[src/rtl/timebase_if.sv]
// Peripheral-bus request/response bundle for the timebase generator.
interface timebase_if;
    logic        timebase_valid;
    logic [7:0]  timebase_addr;
    logic [31:0] timebase_wdata;
    logic [3:0]  timebase_wstrb;
    logic [31:0] timebase_rdata;
    logic        timebase_ready;

    modport master (
        output timebase_valid, timebase_addr, timebase_wdata, timebase_wstrb,
        input  timebase_rdata, timebase_ready
    );

    modport slave (
        input  timebase_valid, timebase_addr, timebase_wdata, timebase_wstrb,
        output timebase_rdata, timebase_ready
    );
endinterface

[src/rtl/timebase_gen.sv]
// Multi-channel programmable tick / square-wave clock-enable generator.
// Pending/mask interrupt logic is built only when TIMEBASE_IRQ_EN is defined.
module timebase_gen #(
    parameter int unsigned CHANNELS = 2,
    parameter int unsigned DIV_WIDTH = 16,
    parameter logic [CHANNELS*DIV_WIDTH-1:0] DIV_RESET = {16'd216, 16'd380},
    parameter logic [CHANNELS-1:0] EN_RESET = {CHANNELS{1'b1}}
) (
    input  logic                clock,
    input  logic                reset,
    timebase_if.slave           bus,
    output logic [CHANNELS-1:0] tick_o,
    output logic [CHANNELS-1:0] square_o,
    output logic                irq_o
);

    localparam int unsigned CW = DIV_WIDTH;

    logic [CW-1:0]       cnt_q [CHANNELS];
    logic [CW-1:0]       cnt_d [CHANNELS];
    logic [CW-1:0]       div_q [CHANNELS];
    logic [CW-1:0]       div_d [CHANNELS];
    logic [CHANNELS-1:0] en_q, en_d;
    logic [CHANNELS-1:0] tick_q, tick_d;
    logic [CHANNELS-1:0] sq_q, sq_d;
    logic [CHANNELS-1:0] div_wr;
    logic                ready_q, ready_d;
    logic [31:0]         rdata_q, rdata_d;
    logic                req, wr;
    logic [5:0]          idx;
    logic [31:0]         bm;
    logic                unused_bits;
`ifdef TIMEBASE_IRQ_EN
    logic [CHANNELS-1:0] pend_q, pend_d;
    logic [CHANNELS-1:0] mask_q, mask_d;
    logic                irq_q, irq_d;
`endif

    // A request is taken once; the ready cycle itself never re-triggers it.
    assign req = bus.timebase_valid && !ready_q;
    assign wr  = req && (bus.timebase_wstrb != 4'b0);
    assign idx = bus.timebase_addr[7:2];
    assign bm  = {{8{bus.timebase_wstrb[3]}}, {8{bus.timebase_wstrb[2]}},
                  {8{bus.timebase_wstrb[1]}}, {8{bus.timebase_wstrb[0]}}};
    assign unused_bits = ^{bus.timebase_addr[1:0], bus.timebase_wdata};

    always_comb begin
        rdata_d = '0;
        if (req && !wr) begin
            if (idx == 6'd0) begin
                rdata_d[CHANNELS-1:0] = en_q;
`ifdef TIMEBASE_IRQ_EN
                rdata_d[16 +: CHANNELS] = mask_q;
`endif
            end
`ifdef TIMEBASE_IRQ_EN
            if (idx == 6'd1)
                rdata_d[CHANNELS-1:0] = pend_q;
`endif
            for (int i = 0; i < CHANNELS; i++)
                if (idx == 6'(i + 2))
                    rdata_d[CW-1:0] = div_q[i];
        end
    end

    always_comb begin
        en_d   = en_q;
        div_wr = '0;
        for (int i = 0; i < CHANNELS; i++)
            div_d[i] = div_q[i];
        if (wr && idx == 6'd0)
            for (int i = 0; i < CHANNELS; i++)
                if (bm[i])
                    en_d[i] = bus.timebase_wdata[i];
        for (int i = 0; i < CHANNELS; i++)
            if (wr && idx == 6'(i + 2)) begin
                div_wr[i] = 1'b1;
                for (int b = 0; b < CW; b++)
                    if (bm[b])
                        div_d[i][b] = bus.timebase_wdata[b];
            end
    end

    // The next enable gates the counter so a disabling write suppresses the tick.
    always_comb begin
        for (int i = 0; i < CHANNELS; i++) begin
            cnt_d[i]  = cnt_q[i];
            tick_d[i] = 1'b0;
            sq_d[i]   = sq_q[i];
            if (!en_d[i]) begin
                cnt_d[i] = '0;
                sq_d[i]  = 1'b0;
            end else if (en_q[i]) begin
                if (cnt_q[i] == div_q[i]) begin
                    cnt_d[i]  = '0;
                    tick_d[i] = 1'b1;
                    sq_d[i]   = ~sq_q[i];
                end else begin
                    cnt_d[i] = cnt_q[i] + CW'(1);
                end
                if (div_wr[i])
                    cnt_d[i] = '0;
            end
        end
    end

    assign ready_d = req;

`ifdef TIMEBASE_IRQ_EN
    always_comb begin
        mask_d = mask_q;
        pend_d = pend_q;
        if (wr && idx == 6'd0)
            for (int i = 0; i < CHANNELS; i++)
                if (bm[16 + i])
                    mask_d[i] = bus.timebase_wdata[16 + i];
        if (wr && idx == 6'd1)
            pend_d = pend_q & ~(bus.timebase_wdata[CHANNELS-1:0] &
                                bm[CHANNELS-1:0]);
        // A tick in the same cycle as a clear wins.
        pend_d = pend_d | tick_d;
        irq_d  = |(pend_d & mask_d);
    end
`endif

    always_ff @(posedge clock or negedge reset) begin
        if (!reset) begin
            for (int i = 0; i < CHANNELS; i++) begin
                cnt_q[i] <= '0;
                div_q[i] <= DIV_RESET[i*CW +: CW];
            end
            en_q    <= EN_RESET;
            tick_q  <= '0;
            sq_q    <= '0;
            ready_q <= 1'b0;
            rdata_q <= '0;
`ifdef TIMEBASE_IRQ_EN
            pend_q  <= '0;
            mask_q  <= '0;
            irq_q   <= 1'b0;
`endif
        end else begin
            for (int i = 0; i < CHANNELS; i++) begin
                cnt_q[i] <= cnt_d[i];
                div_q[i] <= div_d[i];
            end
            en_q    <= en_d;
            tick_q  <= tick_d;
            sq_q    <= sq_d;
            ready_q <= ready_d;
            rdata_q <= rdata_d;
`ifdef TIMEBASE_IRQ_EN
            pend_q  <= pend_d;
            mask_q  <= mask_d;
            irq_q   <= irq_d;
`endif
        end
    end

    assign bus.timebase_ready = ready_q;
    assign bus.timebase_rdata = rdata_q;
    assign tick_o   = tick_q;
    assign square_o = sq_q;
`ifdef TIMEBASE_IRQ_EN
    assign irq_o = irq_q;
`else
    assign irq_o = 1'b0;
`endif

endmodule

[src/flat_wrapper.sv]
// flat-port wrapper written by rule: the top's interface ports become plain ports
module timebase_gen_flat 
#(
    parameter int unsigned CHANNELS = 2,
    parameter int unsigned DIV_WIDTH = 16,
    parameter logic [CHANNELS*DIV_WIDTH-1:0] DIV_RESET = {16'd216, 16'd380},
    parameter logic [CHANNELS-1:0] EN_RESET = {CHANNELS{1'b1}}
)
  (clock, reset, tick_o, square_o, irq_o, bus_timebase_valid, bus_timebase_addr, bus_timebase_wdata, bus_timebase_wstrb, bus_timebase_rdata, bus_timebase_ready);
  timebase_if bus_i ();
  input  logic clock;
  input  logic reset;
  output logic [CHANNELS-1:0] tick_o;
  output logic [CHANNELS-1:0] square_o;
  output logic irq_o;
  input wire logic [$bits(bus_i.timebase_valid)-1:0] bus_timebase_valid;
  input wire logic [$bits(bus_i.timebase_addr)-1:0] bus_timebase_addr;
  input wire logic [$bits(bus_i.timebase_wdata)-1:0] bus_timebase_wdata;
  input wire logic [$bits(bus_i.timebase_wstrb)-1:0] bus_timebase_wstrb;
  output wire logic [$bits(bus_i.timebase_rdata)-1:0] bus_timebase_rdata;
  output wire logic [$bits(bus_i.timebase_ready)-1:0] bus_timebase_ready;
  assign bus_i.timebase_valid = bus_timebase_valid;
  assign bus_i.timebase_addr = bus_timebase_addr;
  assign bus_i.timebase_wdata = bus_timebase_wdata;
  assign bus_i.timebase_wstrb = bus_timebase_wstrb;
  assign bus_timebase_rdata = bus_i.timebase_rdata;
  assign bus_timebase_ready = bus_i.timebase_ready;
  timebase_gen #(.CHANNELS(CHANNELS), .DIV_WIDTH(DIV_WIDTH), .DIV_RESET(DIV_RESET), .EN_RESET(EN_RESET)) u_core (.clock(clock), .reset(reset), .bus(bus_i), .tick_o(tick_o), .square_o(square_o), .irq_o(irq_o));
endmodule
[config.mk]
export PLATFORM = asap7
export DESIGN_NAME = timebase_gen_flat
export DESIGN_NICKNAME = d
export VERILOG_FILES = /design/src/rtl/timebase_if.sv /design/src/rtl/timebase_gen.sv /design/src/flat_wrapper.sv
export SDC_FILE = /design/constraint.sdc
export NUM_CORES = 1
export LEC_CHECK = 0
export BUFFER_PORTS_ARGS = -buffer_cell BUFx2_ASAP7_75t_R
export CAP_MARGIN = 10
export CELL_PAD_IN_SITES_DETAIL_PLACEMENT = 2
export CELL_PAD_IN_SITES_GLOBAL_PLACEMENT = 2
export CORE_MARGIN = 2.5
export CORE_UTILIZATION = 35
export CORNER = BC
export DETAILED_ROUTE_END_ITERATION = 7
export PLACE_DENSITY = 0.83
export SETUP_SLACK_MARGIN = 40.0
export SYNTH_ARGS = -nofsm -noshare
export SYNTH_HDL_FRONTEND = slang
export SYNTH_SLANG_ARGS = --single-unit
[constraint.sdc]
# times in ps, capacitances in fF
create_clock -name clock -period 210 [get_ports clock]
set_input_delay 0 -clock clock [delete_from_list [all_inputs] [get_ports clock]]
set_output_delay 0 -clock clock [all_outputs]
set_load 3 [all_outputs]
# After elaboration in Yosys (flattened, before gate mapping)
# Index checks and enable logic that the tools add are counted.
[word_totals]
ff_bits = 87
input_bits = 47
output_inout_bits = 38
elab_cells = 69
[classes]
add_sub_neg = 2
n_eq_ne = 8
n_mux = 29
bitwise_logic = 2
reduce_logical = 16
[ops]
columns = ["operator", "n"]
rows = [
  ["16-bit 2-to-1 mux", 11],
  ["16-bit by 1-bit adder with 16-bit output (second input constant)", 2],
  ["16-bit equality test", 2],
  ["1-bit 2-to-1 mux", 16],
  ["6-bit by 2-bit equality test with 1-bit output (second input constant)", 2],
  ["2-bit AND reduction", 6],
  ["1-bit logical AND", 6],
  ["6-bit logical NOT", 1],
  ["2-bit 2-to-1 mux", 2],
  ["2-bit by 1-bit != test with 1-bit output (second input constant)", 2],
  ["2-bit != test (second input constant)", 2],
  ["4-bit nonzero test", 1],
  ["1-bit logical NOT", 2],
  ["1-bit inverter", 2],
]

# Depth between registers and ports, before layout
# Gate-level depths: netlist (run 1).
[logic_depth]
ltp_word = 8
depth_mapped = 8
depth_no_buf = 6

# Worst setup path before layout (run 1)
# OpenSTA, ideal clock, no wires.
[synth_timing]
path_type = "register to register"
from = "register u_core.cnt_q[0] (netlist bit)"
to = "register u_core.cnt_q[1] (netlist bit)"
setup_ps = 5.2
arrival_ps = 201.1
setup_slack_ps = 3.7
stages_incl_launch_ff = 7
n_path_buf = 1
period_less_slack_ps = 206.3
cell_sequence = "DFFASRHQNx1 XOR2x2 OR4x1 OR4x1 OA211x2 BUFx6f AND3x4"
[synth_between]
elab_chain_len = 5
[synth_rtl]
columns = ["element", "line_no", "text"]
rows = [
  ["start, declared", "timebase_gen.sv:19", "logic [CW-1:0] cnt_q [CHANNELS];"],
  ["start signal, assigned by index", "timebase_gen.sv:144", "cnt_q[i] <= cnt_d[i];"],
  ["16-bit by 1-bit adder with 16-bit output / 16-bit equality test (equally long branches)", "timebase_gen.sv:99, timebase_gen.sv:94", ""],
  ["16-bit 2-to-1 mux (*)", "timebase_gen.sv:94", "if (cnt_q[i] == div_q[i]) begin"],
  ["16-bit 2-to-1 mux (*)", "timebase_gen.sv:101", "if (div_wr[i])"],
  ["16-bit 2-to-1 mux (*)", "timebase_gen.sv:93", "end else if (en_q[i]) begin"],
  ["16-bit 2-to-1 mux (*)", "timebase_gen.sv:90", "if (!en_d[i]) begin"],
]
# Mark *: on every way between the ends. The rest lies on a longest branch, timed or not. The select of a mux whose other input is x is not followed.
# A chain may end at the register's enable or synchronous reset.

# Final worst setup path (run 1)
[layout_timing]
from = "register u_core.div_q[3] (netlist bit)"
to = "register u_core.cnt_q[1] (netlist bit)"
[layout_between]
elab_chain_len = 5
[layout_rtl]
columns = ["element", "line_no", "text"]
rows = [
  ["start, declared", "timebase_gen.sv:21", "logic [CW-1:0] div_q [CHANNELS];"],
  ["start signal, assigned by index", "timebase_gen.sv:130", "div_q[i] <= DIV_RESET[i*CW +: CW];"],
  ["start signal, assigned by index", "timebase_gen.sv:145", "div_q[i] <= div_d[i];"],
  ["16-bit equality test", "timebase_gen.sv:94", ""],
  ["16-bit 2-to-1 mux", "timebase_gen.sv:94", ""],
  ["16-bit 2-to-1 mux", "timebase_gen.sv:101", ""],
  ["16-bit 2-to-1 mux", "timebase_gen.sv:93", ""],
  ["16-bit 2-to-1 mux", "timebase_gen.sv:90", ""],
]
# No other way between the ends. The select of a mux whose other input is x is not followed.

==> results_dict.tcl, run 1 <==
set metrics [dict create \
    drt-pass1-iter-count 4 \
    grt.total_usage_pct 7.823 \
    cp_data_required_time_ps 258 \
    peakVddDrop_mv 4.319 \
    grt_max_degree 46 \
    clock_skew_ps 4.645 \
    slew_violations 0 \
    htree_levels 3 \
    clkLatencyLatePin_ps 52 \
    post_drt_via_cell_ratio 6.630 \
    grt_pass1_vias 5754 \
    seq_area_frac_synth_pct 47.18 \
    p_leak_nw 60.54 \
    setup_tns_ps 0 \
    r2r_end "u_core.cnt_q[1]" \
    synthAdderAreaFrac_pct 0 \
    top_level_ports 85 \
    start_kind "register" \
    num_rows 51 \
    synth_cell_types 34 \
    crit_fanout 5 \
    fp.dieH_um 19.13 \
    synth-simple-area-share_pct 20.92 \
    cts_tree "done" \
    maxCapViolations 0 \
    wl_per_cell_um 2.808 \
    final.min_clock_period_ps 207.5 \
    final_nets 821 \
    cts_buffer_depth 2 \
    path_delay_family "simple AND/OR/NAND/NOR gates" \
    finalHoldViolCount 0 \
    yosys_warnings 1 \
    drtIter0Drc 144 \
    status "complete, no violations" \
    async_flop_share_pct 100.0 \
    syn-cell-area_um2 69.90 \
    cp.arrival_ps 255 \
    drc_errors 0 \
    gp_congestion 0.5470 \
    critPathLaunch "u_core.div_q[3]" \
    max_freq_mhz 4819 \
    slowest_stage "DFFASRHQNx1" \
    r2r_setup_slack_ps 2 \
    crit_type "reg2reg" \
    port_buffers 49 \
    rsz0062_at_grt "true" \
    tightestPinTransition_ps 163.9 \
    clkSinkCount 87 \
    cp-end-kind "register" \
    dieArea_um2 366.0 \
    finalCritPeriodShare_pct 98.82 \
    placed_area_um2 83.89 \
    cp_cell_sequence "XOR2x2 -> OR3x1 -> OR4x1 -> OA211x2 -> BUFx6f -> AND3x4" \
    hpwl_mm 1.355 \
    path_depth 6 \
    endpoint "u_core.cnt_q[1]" \
    layout-drive-gt1-share_pct 50.06 \
    hold_path.class "in2reg" \
    finalSetupViolations 0 \
    num_antenna_cells 0 \
    cts_buffers 9 \
    synth-xor-area-share_pct 10.10 \
    synth_comb_area_leader "simple AND/OR/NAND/NOR gates" \
    synth_compound_area_share_pct 14.31 \
    r2r-start "u_core.div_q[3]" \
    grt_overflow_total 0 \
    p_per_area_nw_per_um2 18010 \
    ys_ff_latch 87 \
    reg2reg_depth 6 \
    relSlewSlack_pct 48.79 \
    grt_pass1_wl_mm 3.539 \
    syn_inst 463 \
    cts-root-buf "BUFx4" \
    syn_to_final_growth_pct 41.28 \
    avgSynthCellArea_um2 0.1510 \
    clk_pin_slew_ps 23 \
    drtAntennaViolNets 0 \
    crit_buf_inv 1 \
    die_w_um 19.13 \
    via_count 5841 \
    slowest_delay_ps 54 \
    synthFlopType "DFFASRHQNx1" \
    drt-total-wl_mm 2.474 \
    stdcell_area_um2 98.75 \
    core_area_um2 193.3 \
    start_util_pct 36.15 \
]
==> power breakdown <==
| part | switching (mW) | internal (mW) |
|---|---|---|
| clock network | 0.249 | 0.174 |
| logic | 0.283 | 0.429 |
| registers | 0.0799 | 0.563 |
| total | 0.612 | 1.17 |
==> registers in the layout, summed over array words and instances (netlist names) <==
name / count
u_core.bus.timebase_rdata: 16
u_core.square_o: 2
u_core.en_q: 2
u_core.div_q: 32
u_core.cnt_q: 32
u_core.bus.timebase_ready: 1
u_core.tick_o: 2
==> worst min-delay path, cell delays in order <==
cell	delay, ps
BUFx2	12
NOR2x1	11
AND5x1	34
NOR3x1	10
==> cell type report <==
type                            instances  area [um2]
Clock buffer                           11       1.327
Clock inverter                          5      0.6853
Fill cell                            1248       94.58
Inverter                               51       2.274
Multi-Input combinational cell        289       34.16
Sequential cell                        87       32.98
Tap cell                              102       2.974
Tie cell                              104       4.549
Timing Repair Buffer                  232       19.80
==> layout by cell type (no fill, tap or decap), types with 11 or more instances in the layout <==
master / n
TIEHIx1: 87
OR3x1: 13
BUFx6f: 14
OAI21x1: 18
INVx1: 49
NAND2x1: 11
AND2x2: 11
OA211x2: 12
DFFASRHQNx1: 87
AND3x1: 11
BUFx3: 83
XOR2x2: 27
BUFx2: 130
AO21x1: 29
TIELOx1: 17
NOR2x2: 17
XNOR2x2: 17
OA22x2: 16
NOR2x1: 34
==> metal layers <==
metal  vias up  global-route usage [%]  wire length, um
M1        2042                       -                -
M2        3409                   15.65              864
M3         337                   17.50             1337
M4          53                   2.179              201
M5           0                   2.335               70
M6           0                       0                0
M7           -                       0                0
==> kinds of logic (layout without fill, tap and decap cells) <==
group | after synthesis | count (layout)
buffers and inverters | 87 | 299
and+or+nand+nor | 155 | 155
xor gates and xnor gates | 44 | 44
other | 2 | 104
AOI/OAI and AO/OA | 88 | 90
DFF | 87 | 87
==> what timing repair did <==
action,CTS,global route
cloned,6,0
gates resized for setup,49,16
hold buffers,81,0
hold endpoints to repair,124,0
pin swaps,32,34
setup buffers,27,9
setup endpoints to repair,67,69
==> synth_stat cells (2+ instances only) <==
cell	number	area, um2
AO21x1	29	2.537
AND3x2	4	0.4082
AND3x1	15	1.312
OR3x1	13	1.137
OAI21x1	18	2.100
AOI21x1	5	0.5832
AND2x2	17	1.487
AND5x1	2	0.2333
AND4x1	7	0.7144
OR2x2	6	0.5249
NAND2x1	17	1.487
XNOR2x2	17	2.726
OA211x2	10	1.166
INVx1	51	2.231
AO221x1	2	0.2916
OR4x1	10	1.021
BUFx6f	4	0.5832
AND3x4	2	0.4082
OA22x2	16	2.333
NOR2x1	51	4.461
OA21x2	6	0.6124
XOR2x2	27	4.330
NOR3x1	2	0.3208
DFFASRHQNx1	87	32.98
OR5x1	5	0.5832
BUFx2	32	2.333
==> stage by stage <==
step                cells  hold slack (ps)  setup WS, ps  power, mW  util, %
finish                881            1.215         2.484      1.779    51.08
global placement      742            16.36         5.062      1.204    43.39
CTS                   872           0.1147         12.14      1.722    50.18
detailed placement    742            16.27         2.736      1.218    43.39
floorplan             565           -25.79         8.800      1.075        -
global route          881         -0.06697         1.300      1.818    51.08
==> worst min-delay path by stage <==
stage | from | endpoint | slack, ps | cells past startpoint
after floorplan | reset | u_core.div_q[18] | -26 | 0
after global placement | bus_timebase_wdata[6] | u_core.div_q[6] | 16 | 2
after detailed placement | reset | u_core.cnt_q[24] | 16 | 2
after CTS | bus_timebase_wdata[1] | u_core.div_q[17] | 0.1 | 5
after global routing | bus_timebase_addr[4] | u_core.tick_o[0] | -0.07 | 4
final | bus_timebase_addr[4] | u_core.tick_o[0] | 1 | 4
Note: power is estimated with default switching activity, not from simulation.
==> run 2: changes to the inputs <==
--- a/config.mk
+++ b/config.mk
@@ -14,7 +14,7 @@
 export CORNER = BC
 export DETAILED_ROUTE_END_ITERATION = 7
 export PLACE_DENSITY = 0.83
-export SETUP_SLACK_MARGIN = 40.0
+export SETUP_SLACK_MARGIN = 50.0
 export SYNTH_ARGS = -nofsm -noshare
 export SYNTH_HDL_FRONTEND = slang
 export SYNTH_SLANG_ARGS = --single-unit
==> run 2 against run 1 <==
  * Utilization is 0.74 points higher
  * Setup slack lost 6.4 ps
  * Die area is the same
  * Power down 0.91%
  * Largest power group unchanged
  * The flow now finishes with violations (setup timing)
  * Final cell count up 0.11%
  * Via count decreased by 0.67%
  * Clock skew is 0.82 ps higher
  * Final area is 1.4% higher
  * Critical path depth up 1
==> results_dict.tcl, run 2 (synthesized netlist as in run 1, its figures left out) <==
set metrics [dict create \
    final_common_cell "BUFx2" \
    cp_data_required_time_ps 249 \
    cts_tree "done" \
    drtIter0Drc 140 \
    dp_cells 748 \
    wl_per_cell_um 2.832 \
    p_per_area_nw_per_um2 17590 \
    via_count 5802 \
    rsz0062_at_grt "true" \
    dieArea_um2 366.0 \
    num_rows 51 \
    tightestPinTransition_ps 114.2 \
    final.min_clock_period_ps 213.9 \
    final_cell_mix "132 x BUFx2, 87 x DFFASRHQNx1, 87 x TIEHIx1" \
    finalHoldViolCount 0 \
    worst_slack_ps -3.916 \
    post_drt_via_cell_ratio 6.578 \
    crit_fanout 7 \
    regArea_um2 32.98 \
    cp.arrival_ps 253 \
    fin_util_pct 51.82 \
    final_nets 822 \
    relSlewSlack_pct 64.30 \
    clkSinkCount 87 \
    drt-pass1-iter-count 3 \
    post_layout_nonfiller_instances 882 \
    htree_levels 3 \
    crit_type "reg2reg" \
    status "complete, but fails checks" \
    hold_path.class "in2reg" \
    num_antenna_cells 0 \
    hpwl_mm 1.384 \
    maxCapViolations 0 \
    cts-root-buf "BUFx4" \
    clkLatencyLatePin_ps 53 \
    grt_overflow_total 0 \
    finalCritPeriodShare_pct 101.9 \
    start_util_pct 36.15 \
    multi_input_area_um2 34.77 \
    fillers 1277 \
    slew_violations 0 \
    syn_to_final_growth_pct 43.32 \
    die_w_um 19.13 \
    drt-total-wl_mm 2.498 \
    max_freq_mhz 4675 \
    violations "setup timing" \
    start_kind "register" \
    port_buffers 49 \
    cts_buffers 9 \
    top_level_ports 85 \
    r2r_setup_slack_ps -4 \
    fp.dieH_um 19.13 \
    layout-drive-gt1-share_pct 51.79 \
    m2_length_um 819 \
    cts_buffer_depth 2 \
    core_area_um2 193.3 \
    clk_pin_slew_ps 26 \
    gp_congestion 0.5441 \
    grt.total_usage_pct 7.782 \
    wl_m3_mm 1.370 \
    peakVddDrop_mv 4.591 \
    finalSetupViolations 14 \
    grt_pass1_wl_mm 3.482 \
    drtAntennaViolNets 0 \
    m4WireLength_um 237 \
    clock_skew_ps 5.461 \
    grt_pass1_vias 5711 \
    drc_errors 0 \
    grt_max_degree 47 \
    cp-end-kind "register" \
    p_leak_nw 62.35 \
]
-- run 2: changes by cell type in the layout (fill, tap and decap cells not counted), sizes merged --
cell and change:
BUF -1, CKINVDC +2
-- run 2: per-layer routing --
layer,vias up,share of wire (%),global-route usage (%)
M1,2043,-,-
M2,3387,33,15.06
M3,328,55,17.76
M4,44,9.5,2.541
M5,0,2.8,2.040
M6,0,0,0
M7,-,0,0
-- run 2: where the power goes --
group / internal [mW] / switching, mW / leakage [nW]
Sequential: 0.562 / 0.0770 / 9.80
Combinational: 0.421 / 0.290 / 51.3
Clock: 0.134 / 0.277 / 1.30
-- run 2: area by class of cell --
class	count	area share, %
Multi-Input combinational cell	289	34.71
Inverter	51	2.270
Tie cell	104	4.541
Timing Repair Buffer	233	20.29
Sequential cell	87	32.92
Tap cell	102	2.969
Clock inverter	7	1.383
Clock buffer	9	0.9169
-- run 2: path summary, 6_finish.rpt --
check / from / end / cells after the start
max in group asynchronous: reset / u_core.en_q[1] / 7
min: bus_timebase_addr[6] / u_core.en_q[1] / 5
min reg2reg: u_core.div_q[10] / u_core.div_q[10] / 1
max reg2reg: u_core.bus.timebase_ready / u_core.cnt_q[30] / 7
min in group asynchronous: reset / u_core.cnt_q[24] / 6
max: u_core.bus.timebase_ready / u_core.cnt_q[30] / 7
-- run 2: worst max-delay path: stages, from the launching register on --
cell,delay (ps)
DFFASRHQNx1,52
NAND2x1,19
BUFx3,18
OR5x1,20
BUFx6f,18
AND4x2,31
XNOR2x2,23
AND2x2,14
-- run 2: per-stage QoR --
stage	power, mW	hold slack [ps]	setup TNS (ps)	instance area, um2	worst slack (ps)
2_1_floorplan	1.076	-25.79	0	75.96	8.800
6_report	1.762	3.103	-22.43	100.2	-3.916
4_1_cts	1.699	0.6160	0	97.90	6.438
3_5_place_dp	1.236	7.278	0	84.88	2.408
3_3_place_gp	1.219	6.722	0	84.88	6.847
5_1_grt	1.799	2.559	-77.89	100.2	-5.894
-- run 2: what timing repair did --
item,in CTS,in global routing
setup endpoints to repair,68,69
resized for setup,49,27
setup buffers,16,12
hold buffers,83,0
gates cloned,7,0
pin swaps,44,36
endpoints found under the hold margin,125,0
==> run 3: changes to the inputs <==
--- a/config.mk
+++ b/config.mk
@@ -15,6 +15,7 @@
 export DETAILED_ROUTE_END_ITERATION = 7
 export PLACE_DENSITY = 0.83
 export SETUP_SLACK_MARGIN = 50.0
+export SKIP_CTS_REPAIR_TIMING = 1
 export SYNTH_ARGS = -nofsm -noshare
 export SYNTH_HDL_FRONTEND = slang
 export SYNTH_SLANG_ARGS = --single-unit
==> run 3 against run 2 <==
  * Largest cell class unchanged
  * Wire length fell by 6.3%
  * Via count fell by 3.4%
  * First-iteration DRC count fell by 42%
  * Clock skew fell by 1.5 ps
  * The flow still finishes with violations (setup timing)
  * Critical path depth fell by 1
  * Final area fell by 1.3%
  * Hold slack improved by 1.8 ps
  * Sequential share of layout area rose by 0.42 points
==> results_dict.tcl, run 3 (synthesized netlist as in run 1, its figures left out) <==
set metrics [dict create \
    status "complete, but fails checks" \
    violations "setup timing" \
    cp.arrival_ps 248 \
    tightestPinTransition_ps 91.94 \
    cp_data_required_time_ps 248 \
    core_area_um2 193.3 \
    grt.total_usage_pct 5.794 \
    die_w_um 19.13 \
    relSlewSlack_pct 71.27 \
    layout-drive-gt1-share_pct 50.59 \
    final.min_clock_period_ps 210.2 \
    multi_input_area_um2 34.79 \
    drt-pass1-iter-count 4 \
    cts-root-buf "BUFx4" \
    regArea_um2 32.98 \
    slew_violations 0 \
    power_frac_seq_pct 36.8 \
    fp.dieH_um 19.13 \
    r2r_setup_slack_ps -0.2 \
    worst_slack_ps -0.1966 \
    final_common_cell "BUFx2" \
    drc_errors 0 \
    finalCritPeriodShare_pct 100.1 \
    final_nets 811 \
    p_total_mw 1.725 \
    p_int_mw 1.108 \
    top_level_ports 85 \
    wl_per_cell_um 2.687 \
    peakVddDrop_mv 4.962 \
    clock_skew_ps 3.971 \
    grt_max_degree 47 \
    hold_path.class "in2reg" \
    drt-total-wl_mm 2.340 \
    clkPwrFrac_pct 23.4 \
    port_buffers 49 \
    reg2reg_depth 6 \
    p_sw_mw 0.6164 \
    finalHoldViolCount 0 \
    holdPathStages 4 \
    p_sw_share_pct 35.74 \
    hpwl_mm 1.384 \
    via_count 5603 \
    drtAntennaViolNets 0 \
    clkLatencyLatePin_ps 51 \
    finalSetupViolations 1 \
    syn_to_final_growth_pct 41.53 \
    grt_pass1_vias 4864 \
    rsz0062_at_grt "true" \
    cts_tree "done" \
    clkSinkCount 87 \
    crit_fanout 5 \
    cp-end-kind "register" \
    htree_levels 3 \
    start_kind "register" \
    num_rows 51 \
    gp_congestion 0.5441 \
    p_per_area_nw_per_um2 17430 \
    dieArea_um2 366.0 \
    combPwrFrac_pct 39.8 \
    drtIter0Drc 81 \
    cts_buffer_depth 2 \
    max_freq_mhz 4757 \
    grt_overflow_total 0 \
    fillers 1243 \
    post_drt_via_cell_ratio 6.433 \
    cts_buffers 9 \
    grt_pass1_wl_mm 2.648 \
    num_antenna_cells 0 \
    p_leak_nw 59.83 \
    start_util_pct 36.15 \
    timing.hold.ws_ps 4.896 \
    final_cell_mix "131 x BUFx2, 87 x DFFASRHQNx1, 87 x TIEHIx1" \
    maxCapViolations 0 \
    crit_type "reg2reg" \
    clk_pin_slew_ps 24 \
]
## run 3: power groups by stage
stage                     sequential [mW]  combinational (mW)  clock [mW]
final                               0.635               0.686       0.404
after global routing                0.639               0.707       0.426
after CTS                           0.635               0.590       0.400
after detailed placement            0.650               0.585           0
after global placement              0.648               0.572           0
after floorplan                     0.666               0.409           0
## run 3: layer usage
layer  global-route usage [%]  wire length, um  vias to the layer above
M1                          -                -                     2022
M3                      12.24             1275                      300
M7                          0                0                        -
M6                          0                0                        0
M2                      11.69              772                     3229
M5                      1.811               84                        0
M4                      2.371              208                       52
## run 3: layout make-up
cell class / count / share of cell area [%]
clock buffers: 9 / 0.9285
multi-input cells: 289 / 35.17
clock inverters: 7 / 1.400
well taps: 102 / 3.007
flip-flops and latches: 87 / 33.34
repair buffers: 222 / 19.26
inverters: 51 / 2.299
tie cells: 104 / 4.598
## run 3: worst paths after layout
path | start | end
max | u_core.cnt_q[5] | u_core.cnt_q[15]
max reg2reg | u_core.cnt_q[5] | u_core.cnt_q[15]
min in group asynchronous | reset | u_core.cnt_q[24]
min reg2reg | u_core.div_q[10] | u_core.div_q[10]
min | bus_timebase_addr[5] | u_core.tick_o[0]
max in group asynchronous | reset | u_core.div_q[7]
## run 3: critical path, cell delays in order, from the launching register on
cell and delay (ps):
DFFASRHQNx1 47, BUFx3 20, OR5x1 45, OR3x1 33, INVx2 12, AO31x2 17, AND3x2 20
## run 3: through the flow
stage                     cells  setup WS (ps)  setup TNS (ps)  area (um2)  utilization, %
after floorplan             565          8.800               0       75.96               -
after global placement      748          6.847               0       84.88           43.91
after detailed placement    748          2.408               0       84.88           43.91
after CTS                   764         -2.532          -4.825       87.19           45.10
after global routing        871         -4.278          -5.204       98.93           51.17
final                       871        -0.1966         -0.1966       98.93           51.17
